[src/rtl/if_id_pipeline_register.sv]
// IF/ID pipeline register: latches instruction, PC and nPC for decode, applies SPARC
// delay-slot marking/annulment, and keeps a saturating count of annulled slots.
module if_id_pipeline_register #(
    parameter int               WIDTH     = 32,
    parameter logic [WIDTH-1:0] NOP_INSTR = WIDTH'(32'h0100_0000),
    parameter int               CNT_W     = 16
) (
    input  logic             clk,
    input  logic             clr,
    input  logic             le,
    input  logic             flush,
    input  logic             fetch_valid,
    input  logic [WIDTH-1:0] instr_in,
    input  logic [WIDTH-1:0] pc_in,
    input  logic [WIDTH-1:0] npc_in,
    input  logic             cti_valid,
    input  logic             cti_taken,
    input  logic             cti_annul,
    input  logic             cti_uncond,
    output logic [WIDTH-1:0] instr_out,
    output logic [WIDTH-1:0] pc_out,
    output logic [WIDTH-1:0] npc_out,
    output logic             valid_out,
    output logic             delay_slot_out,
    output logic [CNT_W-1:0] annul_count
);

    typedef enum logic {
        NORMAL    = 1'b0,
        WAIT_SLOT = 1'b1
    } state_t;

    state_t           state;
    state_t           state_next;
    logic             annul_pending;
    logic             pend_next;
    logic [WIDTH-1:0] instr_next;
    logic             valid_next;
    logic             ds_next;
    logic             cnt_inc;
    logic [CNT_W-1:0] cnt_next;
    logic             annul;
    logic             cti_event;

    // An untaken annulling branch, or ba,a, squashes its delay slot.
    assign annul     = cti_annul & (~cti_taken | cti_uncond);
    assign cti_event = cti_valid & valid_out & (state == NORMAL);

    always_comb begin
        state_next = state;
        pend_next  = annul_pending;
        instr_next = NOP_INSTR;
        valid_next = 1'b0;
        ds_next    = 1'b0;
        cnt_inc    = 1'b0;
        case (state)
            NORMAL: begin
                if (cti_event) begin
                    if (fetch_valid) begin
                        instr_next = instr_in;
                        ds_next    = 1'b1;
                        valid_next = ~annul;
                        cnt_inc    = annul;
                    end else begin
                        // Slot not fetched yet: remember its fate until it arrives.
                        pend_next  = annul;
                        state_next = WAIT_SLOT;
                    end
                end else begin
                    if (fetch_valid) instr_next = instr_in;
                    valid_next = fetch_valid;
                end
            end
            WAIT_SLOT: begin
                if (fetch_valid) begin
                    instr_next = instr_in;
                    ds_next    = 1'b1;
                    valid_next = ~annul_pending;
                    cnt_inc    = annul_pending;
                    pend_next  = 1'b0;
                    state_next = NORMAL;
                end
            end
            default: begin
                state_next = NORMAL;
                pend_next  = 1'b0;
            end
        endcase
    end

    assign cnt_next = (cnt_inc && (annul_count != {CNT_W{1'b1}}))
                      ? annul_count + CNT_W'(1) : annul_count;

    always_ff @(posedge clk or negedge clr) begin
        if (!clr) begin
            state          <= NORMAL;
            annul_pending  <= 1'b0;
            instr_out      <= NOP_INSTR;
            pc_out         <= '0;
            npc_out        <= '0;
            valid_out      <= 1'b0;
            delay_slot_out <= 1'b0;
            annul_count    <= '0;
        end else if (flush) begin
            state          <= NORMAL;
            annul_pending  <= 1'b0;
            instr_out      <= NOP_INSTR;
            valid_out      <= 1'b0;
            delay_slot_out <= 1'b0;
        end else if (le) begin
            state          <= state_next;
            annul_pending  <= pend_next;
            instr_out      <= instr_next;
            pc_out         <= pc_in;
            npc_out        <= npc_in;
            valid_out      <= valid_next;
            delay_slot_out <= ds_next;
            annul_count    <= cnt_next;
        end
    end

endmodule

[config.mk]
export PLATFORM = ihp-sg13g2
export DESIGN_NAME = if_id_pipeline_register
export DESIGN_NICKNAME = d
export VERILOG_FILES = /design/src/rtl/if_id_pipeline_register.sv
export SDC_FILE = /design/constraint.sdc
export NUM_CORES = 1
export LEC_CHECK = 0
export BUFFER_PORTS_ARGS = -buffer_cell sg13g2_buf_2
export CORE_UTILIZATION = 45
export DETAILED_ROUTE_END_ITERATION = 8
export PLACE_DENSITY = 0.8
export REMOVE_ABC_BUFFERS = 1
export SLEW_MARGIN = 20
export SYNTH_ARGS = -nofsm -noshare
export SYNTH_HDL_FRONTEND = slang
export SYNTH_SLANG_ARGS = --single-unit
[constraint.sdc]
create_clock -name clk -period 1.52 [get_ports clk]
set_input_delay 0.38 -clock clk [delete_from_list [all_inputs] [get_ports clk]]
set_output_delay 0.38 -clock clk [all_outputs]
set_load 0.1 [all_outputs]
After elaboration in Yosys (flattened, before gate mapping)
Cells that the tools add are included.
{"block": "classes", "add_sub_neg": 1, "n_reduce_logical": 5, "div_mod_pow": 0, "mul": 0, "order_cmp": 0, "n_shift": 0, "bitwise": 9, "eq_ne": 4, "muxes": 29}
{"op": "two-way mux 32 bit", "n": 3}
{"op": "two-way mux 1 bit", "n": 21}
{"op": "adder 16 x 1 -> 16 bit, second input constant", "n": 1}
{"op": "inequality test 16 bit, second input constant", "n": 1}
{"op": "one-hot mux 1 bit (2 select lines)", "n": 5}
{"op": "inequality test 3 bit, second input constant", "n": 3}
{"op": "inverter 1 bit", "n": 5}
{"op": "AND reduction 4 bit", "n": 1}
{"op": "AND 1 bit", "n": 3}
{"op": "AND reduction 3 bit", "n": 1}
{"op": "AND reduction 2 bit", "n": 1}
{"op": "nonzero test 2 bit", "n": 1}
{"op": "logical AND 1 bit", "n": 1}
{"op": "OR 1 bit", "n": 1}
{"block": "totals", "in_bits": 105, "out_inout_bits": 114, "word_cells": 56, "ramBits": 0, "register_bits": 116, "rom_bits": 0, "latch_bits": 0, "memories": 0}

Depth between registers and ports, before layout
Gate-level depths: netlist of the first run.
{"block": "logic_depth", "ltp_word": 9, "ltp_mapped": 6, "mapped_depth_nobuf": 5}

Worst setup path before layout of the first run
OpenSTA, ideal clock, no wires.
{"block": "synth_path", "kind": "register -> register", "from": "reg annul_count[2]", "to": "reg annul_count[12]", "t_arrival_ps": 1329, "stages_incl_launch_ff": 6, "required_time_ps": 1382, "setup_slack_ps": 53, "synth_period_minus_slack_ps": 1467, "path_buffers": 0, "setup_time_ps": 138, "path_cell_list": "dfrbpq_1 > nand4_1 > or4_1 > a21oi_2 > nand4_1 > xnor2_1"}
{"block": "synth_via", "elab_chain_len": 3, "word_cells_on_any_way": 4, "classes_between": "add/sub (1); eq/ne (1); reduce/logical (2)"}
{"item": "from (decl)", "line": "25", "text": "output logic [CNT_W-1:0] annul_count"}
{"item": "from (signal assigned)", "line": "118", "text": "annul_count <= cnt_next;"}
{"item": "parallel branches: the longest is 3 deep, another holds adder 16 x 1 -> 16 bit"}
Parallel ways; which one is timed is not known.
A chain may end at the register's enable or synchronous reset.

Final worst setup path of the first run
{"block": "layout_path", "from": "reg annul_count[0]", "to": "reg annul_count[12]"}
The elaborated chain is that of the path after synthesis.

==> results of run 1 <==
-- registers in the layout (all words and copies together) (netlist names) --
| register | cells |
|---|---|
| npc_out | 32 |
| annul_count | 16 |
| annul_pending | 1 |
| state | 1 |
| valid_out | 1 |
| delay_slot_out | 1 |
| instr_out | 32 |
| pc_out | 32 |
-- cells in the final DEF, fill, tap and decap left out --
cell type	n
inv_1	47
buf_1	41
nor4_1	1
and2_1	3
xnor2_1	11
dfrbpq_1	116
nand3b_1	2
or4_1	1
a22oi_1	33
nor2_1	6
a21oi_1	3
nor2b_2	1
nand3_1	8
nor3_1	2
nand2_1	9
nand4_1	8
nor4_2	1
xor2_1	1
o21ai_1	3
buf_8	21
a21oi_2	1
buf_2	226
and4_1	1
nand2b_1	2
and3_1	3
buf_4	34
nor2b_1	2
a21o_1	1
mux2_1	65
a221oi_1	1
-- per-stage QoR --
step / TNS (ns) / utilization (%)
2_1_floorplan: -86.87 / -
3_3_place_gp: 0 / 59.43
3_5_place_dp: 0 / 59.47
4_1_cts: 0 / 64.62
5_1_grt: 0 / 64.62
6_report: 0 / 64.62
-- how the worst max path moves through the flow --
stage	start	slack [ns]	depth (start not counted)	to
floorplan	le	-1.35	2	npc_out[0]
global placement	cti_annul	0.16	8	annul_count[1]
detailed placement	cti_annul	0.13	8	annul_count[1]
CTS	annul_count[4]	0.21	1	annul_count[4]
global route	annul_count[0]	0.09	5	annul_count[12]
finish	annul_count[0]	0.22	5	annul_count[12]
-- cells by family after synthesis --
family | after synthesis | synth area share, %
DFF | 116 | 68.63
AOI/OAI and AO/OA | 42 | 5.485
buffers and inverters | 50 | 3.638
muxes | 65 | 14.24
xor gates and xnor gates | 12 | 2.104
and+or+nand+nor | 50 | 5.895
-- cell type report --
type	count	area, um^2	share of cell area (%)
inverter	35	190.5	1.646
clock inverter	12	65.32	0.5644
sequential	116	5683	49.11
multi-input combinational	169	2297	19.85
clock buffer	49	856.4	7.400
timing repair buffer	273	2480	21.43
-- metal layers --
layer	wire length, um	vias to the layer above	track usage (%)
Metal1	-	1902	-
Metal5	0	-	0
Metal4	227	0	0
Metal3	9077	42	15.06
Metal2	10180	1656	21.19
-- power by group through the flow --
| stage | Combinational [mW] | Clock (mW) | Sequential (mW) |
|---|---|---|---|
| 2_1_floorplan | 0.238 | 0 | 5.55 |
| 3_3_place_gp | 1.62 | 0 | 4.59 |
| 3_5_place_dp | 1.64 | 0 | 4.59 |
| 4_1_cts | 1.64 | 2.54 | 4.56 |
| 5_1_grt | 1.68 | 2.72 | 4.58 |
| 6_report | 1.63 | 2.52 | 4.56 |
==> impl_metrics.tcl, run 1 <==
set metrics [dict create \
    period_minus_slack_ns 1.304 \
    numPlacedInstances 593 \
    place_area_um2 10650 \
    yosys-top-cells-area "dfrbpq_1 69%, mux2_1 14%, a22oi_1 4.3%, inv_1 2.3%, xnor2_1 1.9%" \
    ys.flop_type "dfrbpq_1" \
    cts_max_path_buffers 3 \
    status "finished, violations left" \
    clockPowerShare_pct 29.0 \
    clk_latency_ns 0.41 \
    dieArea_um2 29120 \
    htreeDepth 5 \
    cts_tree "done" \
    finalMaxSlewViolations 0 \
    vias 3600 \
    post_synth.cell_area_avg_um2 24.72 \
    num_antenna_cells 0 \
    cts_buffers 49 \
    cp_max_fo 5 \
    synth_common_cells "116 x dfrbpq_1, 65 x mux2_1, 35 x inv_1, 33 x a22oi_1, 14 x buf_1" \
    grt_pass1_vias 4075 \
    yosysUniqueCellTypes 28 \
    cts.sinks 116 \
    yosysTopAreaCell "dfrbpq_1" \
    crit_path_top_delay_cell "or4_1" \
    antenna_found_initial 0 \
    cell_internal_pwr_mw 6.424 \
    slew_headroom_pct 88.19 \
    rows 35 \
    num_io_pins 219 \
    drv_fanout 1 \
    num-nets-final 749 \
    wl_per_cell_um 29.79 \
    yosys_warnings 1 \
    drt_iter0_drc 156 \
    hold_start "instr_in[24]" \
    max_stage_delay_ns 0.30 \
    hold_buffers 0 \
    ys_seq_elements 116 \
    area_delta_synth_final_pct 39.75 \
    grt_usage_pct 8.915 \
    gp_congestion 0.6101 \
    power_frac_seq_pct 52.3 \
    comb_power_share_pct 18.7 \
    portBuffers 218 \
    crit_path_end_kind "register" \
    root_buffer "buf_4" \
    fin_worst_skew_ns 0.009893 \
    syn_inst 335 \
    synthesis.area_um2 8281 \
    final_hold_viol_count 0 \
    critPathBufInv 0 \
    p_sw_share_pct 26.21 \
    rr_startpoint "annul_count[0]" \
    period_share_pct 85.79 \
    hold_end "instr_out[24]" \
    holdPathStages 2 \
    path_clk_slew_ns 0.03 \
    powerDensity_nw_per_um2 752.4 \
    yosysTopAreaCellShare_pct 68.63 \
    crit_chain "nand4_1 > or4_1 > a21oi_2 > nand4_1 > xnor2_1" \
    p_sw_mw 2.282 \
    num_tap_cells 0 \
    dp_slack_ns 0.1309 \
    ys_seq_area_share_pct 68.63 \
    grt_pass1_wl_mm 28.99 \
    finalInstanceArea_um2 11570 \
    fin_hold_ws_ns 0.1286 \
    drc 0 \
    regToRegSetupSlack_ns 0.22 \
    die_w_um 170.7 \
    stdcell_count 654 \
    arrival_ns 1.59 \
    crit_top_cell "nand4_1" \
    synth.most_common_cell "dfrbpq_1" \
    critPathRequiredTime_ns 1.81 \
    fill_cells 862 \
    grt_max_degree 17 \
    ctsResizeCount 0 \
    setup_viol 0 \
    critPathKind "register to register" \
    power.ir.vdd_worst_mv 8.827 \
    dp_hpwl_mm 15.52 \
    start_util_pct 46.24 \
    worstHoldPathType "primary input to register" \
    worst_slack_ns 0.2160 \
    grt_overflow 0 \
    drive_above_1_share_pct 43.43 \
    drt_wl_total_mm 19.49 \
    total_power_mw 8.707 \
    worst-r2r-cell-count 5 \
    viasPerCell 5.505 \
    tightest_slew_ns 0.2960 \
    drtPass1Iterations 4 \
    core_um2 17910 \
    cp_top_family "simple AND/OR/NAND/NOR gates" \
    postCtsSetupRepairBufs 0 \
    maxCapViolCount 0 \
    r2r-end "annul_count[12]" \
    violations "fanout limit" \
    die_h_um 170.7 \
    rsz0062_at_grt "false" \
    timing.fmax_ghz 0.7668 \
    power_leakage_nw 482.2 \
    ant_nets 0 \
    start_kind "register" \
]
Power figures use the tool's default switching activity.
==> inputs of run 2 (changes only) <==
--- a/config.mk
+++ b/config.mk
@@ -6,11 +6,12 @@
 export NUM_CORES = 1
 export LEC_CHECK = 0
 export BUFFER_PORTS_ARGS = -buffer_cell sg13g2_buf_2
+export CORE_MARGIN = 25
 export CORE_UTILIZATION = 45
+export CTS_CLUSTER_DIAMETER = 200
 export DETAILED_ROUTE_END_ITERATION = 8
 export PLACE_DENSITY = 0.8
 export REMOVE_ABC_BUFFERS = 1
-export SLEW_MARGIN = 20
 export SYNTH_ARGS = -nofsm -noshare
 export SYNTH_HDL_FRONTEND = slang
 export SYNTH_SLANG_ARGS = --single-unit
==> run 2 against run 1 <==
Against the previous run: the run still ends with fanout limit unresolved; sequential share of layout area fell by 0.59 points; hold slack got worse by 0.021 ns; combinational power barely moved; clock power barely moved; critical endpoint is now valid_out; largest cell class unchanged.
==> impl_metrics.tcl, run 2 (same netlist as run 1, synthesis figures left out) <==
set metrics [dict create \
    status "finished, violations left" \
    violations "fanout limit" \
    root_buffer "buf_4" \
    crit_path_top_delay_cell "dfrbpq_1" \
    die_h_um 185.7 \
    regToRegSetupSlack_ns 0.25 \
    grt_max_degree 17 \
    drv_fanout 1 \
    place_area_um2 10790 \
    crit_cells 1 \
    fin_util_pct 65.64 \
    num_tap_cells 0 \
    grt_pass1_vias 4059 \
    clk_latency_ns 0.42 \
    num_io_pins 219 \
    timing.fmax_ghz 0.7626 \
    maxCapViolCount 0 \
    grt_overflow 0 \
    cts_buffers 49 \
    critPathBufInv 1 \
    num_antenna_cells 0 \
    dp_hpwl_mm 17.17 \
    fin_worst_skew_ns 0.005211 \
    viasPerCell 5.474 \
    period_share_pct 86.27 \
    portBuffers 218 \
    cts.sinks 116 \
    tightest_slew_ns 0.3938 \
    grt_usage_pct 8.211 \
    holdPathStages 2 \
    antenna_found_initial 0 \
    die_w_um 185.7 \
    ctsResizeCount 0 \
    final_hold_viol_count 0 \
    metal4WireLength_um 134 \
    num-nets-final 749 \
    finalMaxSlewViolations 0 \
    critPathRequiredTime_ns 1.14 \
    drc 0 \
    hold_buffers 0 \
    ant_nets 0 \
    gp_congestion 0.6155 \
    r2r-end "annul_count[3]" \
    rsz0062_at_grt "false" \
    grt_pass1_wl_mm 30.78 \
    critPathKind "register to primary output" \
    reg_top3 "instr_out x32, npc_out x32, pc_out x32" \
    wl_per_cell_um 32.39 \
    rr_startpoint "annul_count[0]" \
    hold_start "instr_in[24]" \
    dieArea_um2 34470 \
    period_minus_slack_ns 1.311 \
    wl_metal2_mm 10.74 \
    worst-r2r-cell-count 6 \
    rows 35 \
    cp_max_fo 6 \
    start_util_pct 46.41 \
    crit_chain "buf_2" \
    htreeDepth 5 \
    crit_path_end_kind "primary output" \
    fin_hold_ws_ns 0.1077 \
    max_stage_delay_ns 0.26 \
    drtPass1Iterations 4 \
    power.ir.vdd_worst_mv 5.761 \
    vias 3580 \
    tns_ns 0 \
    drive_above_1_share_pct 44.34 \
    fill_cells 833 \
    cp_top_family "flip-flops" \
    cp-endpoint "valid_out" \
    drt_iter0_drc 160 \
    crit_path_start "valid_out" \
    cts_tree "done" \
    postCtsSetupRepairBufs 0 \
    arrival_ns 0.93 \
    final_common_cell "buf_2" \
    powerDensity_nw_per_um2 745.6 \
    start_kind "register" \
    core_um2 17840 \
    area_delta_synth_final_pct 41.46 \
    cts_max_path_buffers 3 \
    finalInstanceArea_um2 11710 \
    drt_wl_total_mm 21.18 \
    worstHoldPathType "primary input to register" \
    path_clk_slew_ns 0.04 \
    setup_viol 0 \
    dr_wl_metal3_mm 10.31 \
    slew_headroom_pct 84.29 \
    final_cell_mix "223 x buf_2, 116 x dfrbpq_1, 65 x mux2_1, 47 x inv_1, 35 x buf_1" \
    power_leakage_nw 477.4 \
]
[run 2: layer usage]
layer   global-route usage, %  part of all wire, %
Metal5                      0                    0
Metal4                0.07899                 0.63
Metal3                  14.19                   49
Metal2                  19.08                   51
[run 2: layout make-up]
cell class                 count  area, um^2  area share, %
clock buffer                  49       856.4          7.311
timing repair buffer         273        2622          22.38
sequential                   116        5683          48.51
inverter                      35       190.5          1.626
clock inverter                12       65.32         0.5576
multi-input combinational    169        2297          19.61
[run 2: where the power goes]
part	internal, mW	switching [mW]	total (mW)
registers	4.44	0.109	4.55
clock network	1.58	0.935	2.52
logic	0.416	1.25	1.66
[run 2: stage by stage]
| stage | worst slack (ns) | std cells | total power, mW |
|---|---|---|---|
| floorplan | -1.353 | 320 | 5.788 |
| global placement | 0.08124 | 593 | 6.240 |
| detailed placement | 0.06590 | 593 | 6.265 |
| CTS | 0.1853 | 654 | 8.771 |
| global route | 0.1345 | 654 | 9.006 |
| finish | 0.2087 | 654 | 8.733 |
[run 2: worst min-delay path by stage]
stage,endpoint,slack (ns)
2_1_floorplan,instr_out[24],0.26
3_3_place_gp,delay_slot_out,0.28
3_5_place_dp,delay_slot_out,0.28
4_1_cts,instr_out[24],0.09
5_1_grt,instr_out[24],0.08
6_report,instr_out[24],0.11
==> inputs of run 3 (changes only) <==
--- a/config.mk
+++ b/config.mk
@@ -10,7 +10,7 @@
 export CORE_UTILIZATION = 45
 export CTS_CLUSTER_DIAMETER = 200
 export DETAILED_ROUTE_END_ITERATION = 8
-export PLACE_DENSITY = 0.8
+export PLACE_DENSITY = 0.81
 export REMOVE_ABC_BUFFERS = 1
 export SYNTH_ARGS = -nofsm -noshare
 export SYNTH_HDL_FRONTEND = slang
==> run 3 against run 2 <==
Against the previous run: the flow still finishes with violations (fanout limit); critical path depth stayed put; die area is the same; non-clock buffer count decreased by 4; utilization decreased by 1.2 points; critical endpoint unchanged; hold slack improved by 0.0053 ns; combinational power hardly changed; sequential share of layout area is 0.90 points higher; sequential power about the same; setup slack better by 0.00068 ns; sequential cell count unchanged; clock-buffer cell count stayed put.
==> impl_metrics.tcl, run 3 (same netlist as run 1, synthesis figures left out) <==
set metrics [dict create \
    period_share_pct 86.23 \
    critPathBufInv 1 \
    metal4WireLength_um 169 \
    cp_max_fo 6 \
    tns_ns 0 \
    power_leakage_nw 492.3 \
    fin_worst_skew_ns 0.006563 \
    slew_headroom_pct 86.23 \
    tightest_slew_ns 0.3453 \
    cp-endpoint "valid_out" \
    numPlacedInstances 589 \
    stdcell_count 650 \
    dp_hpwl_mm 17.66 \
    gp_congestion 0.6115 \
    power.ir.vdd_worst_mv 8.912 \
    num_tap_cells 0 \
    timing.fmax_ghz 0.7630 \
    drt_wl_total_mm 21.54 \
    cp_top_family "buffers and inverters" \
    powerDensity_nw_per_um2 756.9 \
    start_util_pct 46.41 \
    grt_usage_pct 8.301 \
    period_minus_slack_ns 1.311 \
    cts_tree "done" \
    rsz0062_at_grt "false" \
    hold_buffers 0 \
    arrival_ns 0.93 \
    dieArea_um2 34470 \
    drv_fanout 1 \
    grt_pass1_wl_mm 31.05 \
    viasPerCell 5.474 \
    start_kind "register" \
    num_antenna_cells 0 \
    cts_buffers 49 \
    maxCapViolCount 0 \
    crit_path_end_kind "primary output" \
    reg_top3 "instr_out x32, npc_out x32, pc_out x32" \
    crit_path_start "valid_out" \
    vias 3558 \
    drc 0 \
    root_buffer "buf_4" \
    finalMaxSlewViolations 0 \
    postCtsSetupRepairBufs 0 \
    htreeDepth 5 \
    r2r-end "annul_count[11]" \
    rows 35 \
    dr_wl_metal3_mm 10.61 \
    cts.sinks 116 \
    setup_viol 0 \
    crit_path_top_delay_cell "buf_2" \
    drtPass1Iterations 4 \
    core_um2 17840 \
    wl_per_cell_um 33.14 \
    clk_latency_ns 0.42 \
    hold_start "instr_in[24]" \
    final_common_cell "buf_2" \
    crit_cells 1 \
    grt_max_degree 17 \
    path_clk_slew_ns 0.04 \
    fin_util_pct 64.44 \
    final_hold_viol_count 0 \
    ctsResizeCount 0 \
    worst-r2r-cell-count 5 \
    critPathRequiredTime_ns 1.14 \
    wl_metal2_mm 10.76 \
    drive_above_1_share_pct 43.23 \
    grt_pass1_vias 4089 \
    num_io_pins 219 \
    worstHoldPathType "primary input to register" \
    num-nets-final 745 \
    grt_overflow 0 \
    cts_max_path_buffers 3 \
    crit_chain "buf_2" \
    rr_startpoint "annul_count[3]" \
    regToRegSetupSlack_ns 0.30 \
    die_w_um 185.7 \
    area_delta_synth_final_pct 38.87 \
    total_power_mw 8.705 \
    violations "fanout limit" \
    ant_nets 0 \
    antenna_found_initial 0 \
    final_cell_mix "225 x buf_2, 116 x dfrbpq_1, 65 x mux2_1, 47 x inv_1, 40 x buf_1" \
    status "finished, violations left" \
    die_h_um 185.7 \
    critPathKind "register to primary output" \
    drt_iter0_drc 169 \
    portBuffers 218 \
    max_stage_delay_ns 0.26 \
]
run 3: cell types whose count changed in the layout (fill, tap and decap cells not counted), sizes merged:
cell	previous run	this run
buf	322	318
run 3: area by class of cell:
type | instances | area (um^2)
clock buffer | 49 | 856.4
clock inverter | 12 | 65.32
fill | 816 | 6345
inverter | 35 | 190.5
multi-input combinational | 169 | 2297
sequential | 116 | 5683
timing repair buffer | 269 | 2408
run 3: metrics by stage:
stage                     cell area [um^2]  worst slack [ns]  hold WS, ns
after floorplan                       8170            -1.353       0.2625
after global placement               10580            0.1757       0.2876
after detailed placement             10580            0.1380       0.2909
after CTS                            11500            0.1891      0.09499
after global routing                 11500            0.1434      0.08551
final                                11500            0.2094       0.1130
run 3: metal layers:
metal / track usage, % / part of all wire [%] / vias up
Metal1: - / - / 1892
Metal2: 19.21 / 50 / 1633
Metal3: 14.44 / 49 / 33
Metal4: 0.02633 / 0.78 / 0
Metal5: 0 / 0 / -
run 3: how the worst min path moves through the flow:
stage,end,slack [ns],cells past startpoint
floorplan,instr_out[24],0.26,2
global placement,instr_out[16],0.29,2
detailed placement,delay_slot_out,0.29,2
CTS,instr_out[24],0.09,2
global route,instr_out[24],0.09,2
finish,instr_out[24],0.11,2
run 3: power by group:
| group | total, mW | internal, mW | switching (mW) |
|---|---|---|---|
| combinational | 1.64 | 0.393 | 1.25 |
| clock | 2.51 | 1.58 | 0.928 |
| sequential | 4.55 | 4.44 | 0.110 |
| total | 8.70 | 6.42 | 2.29 |
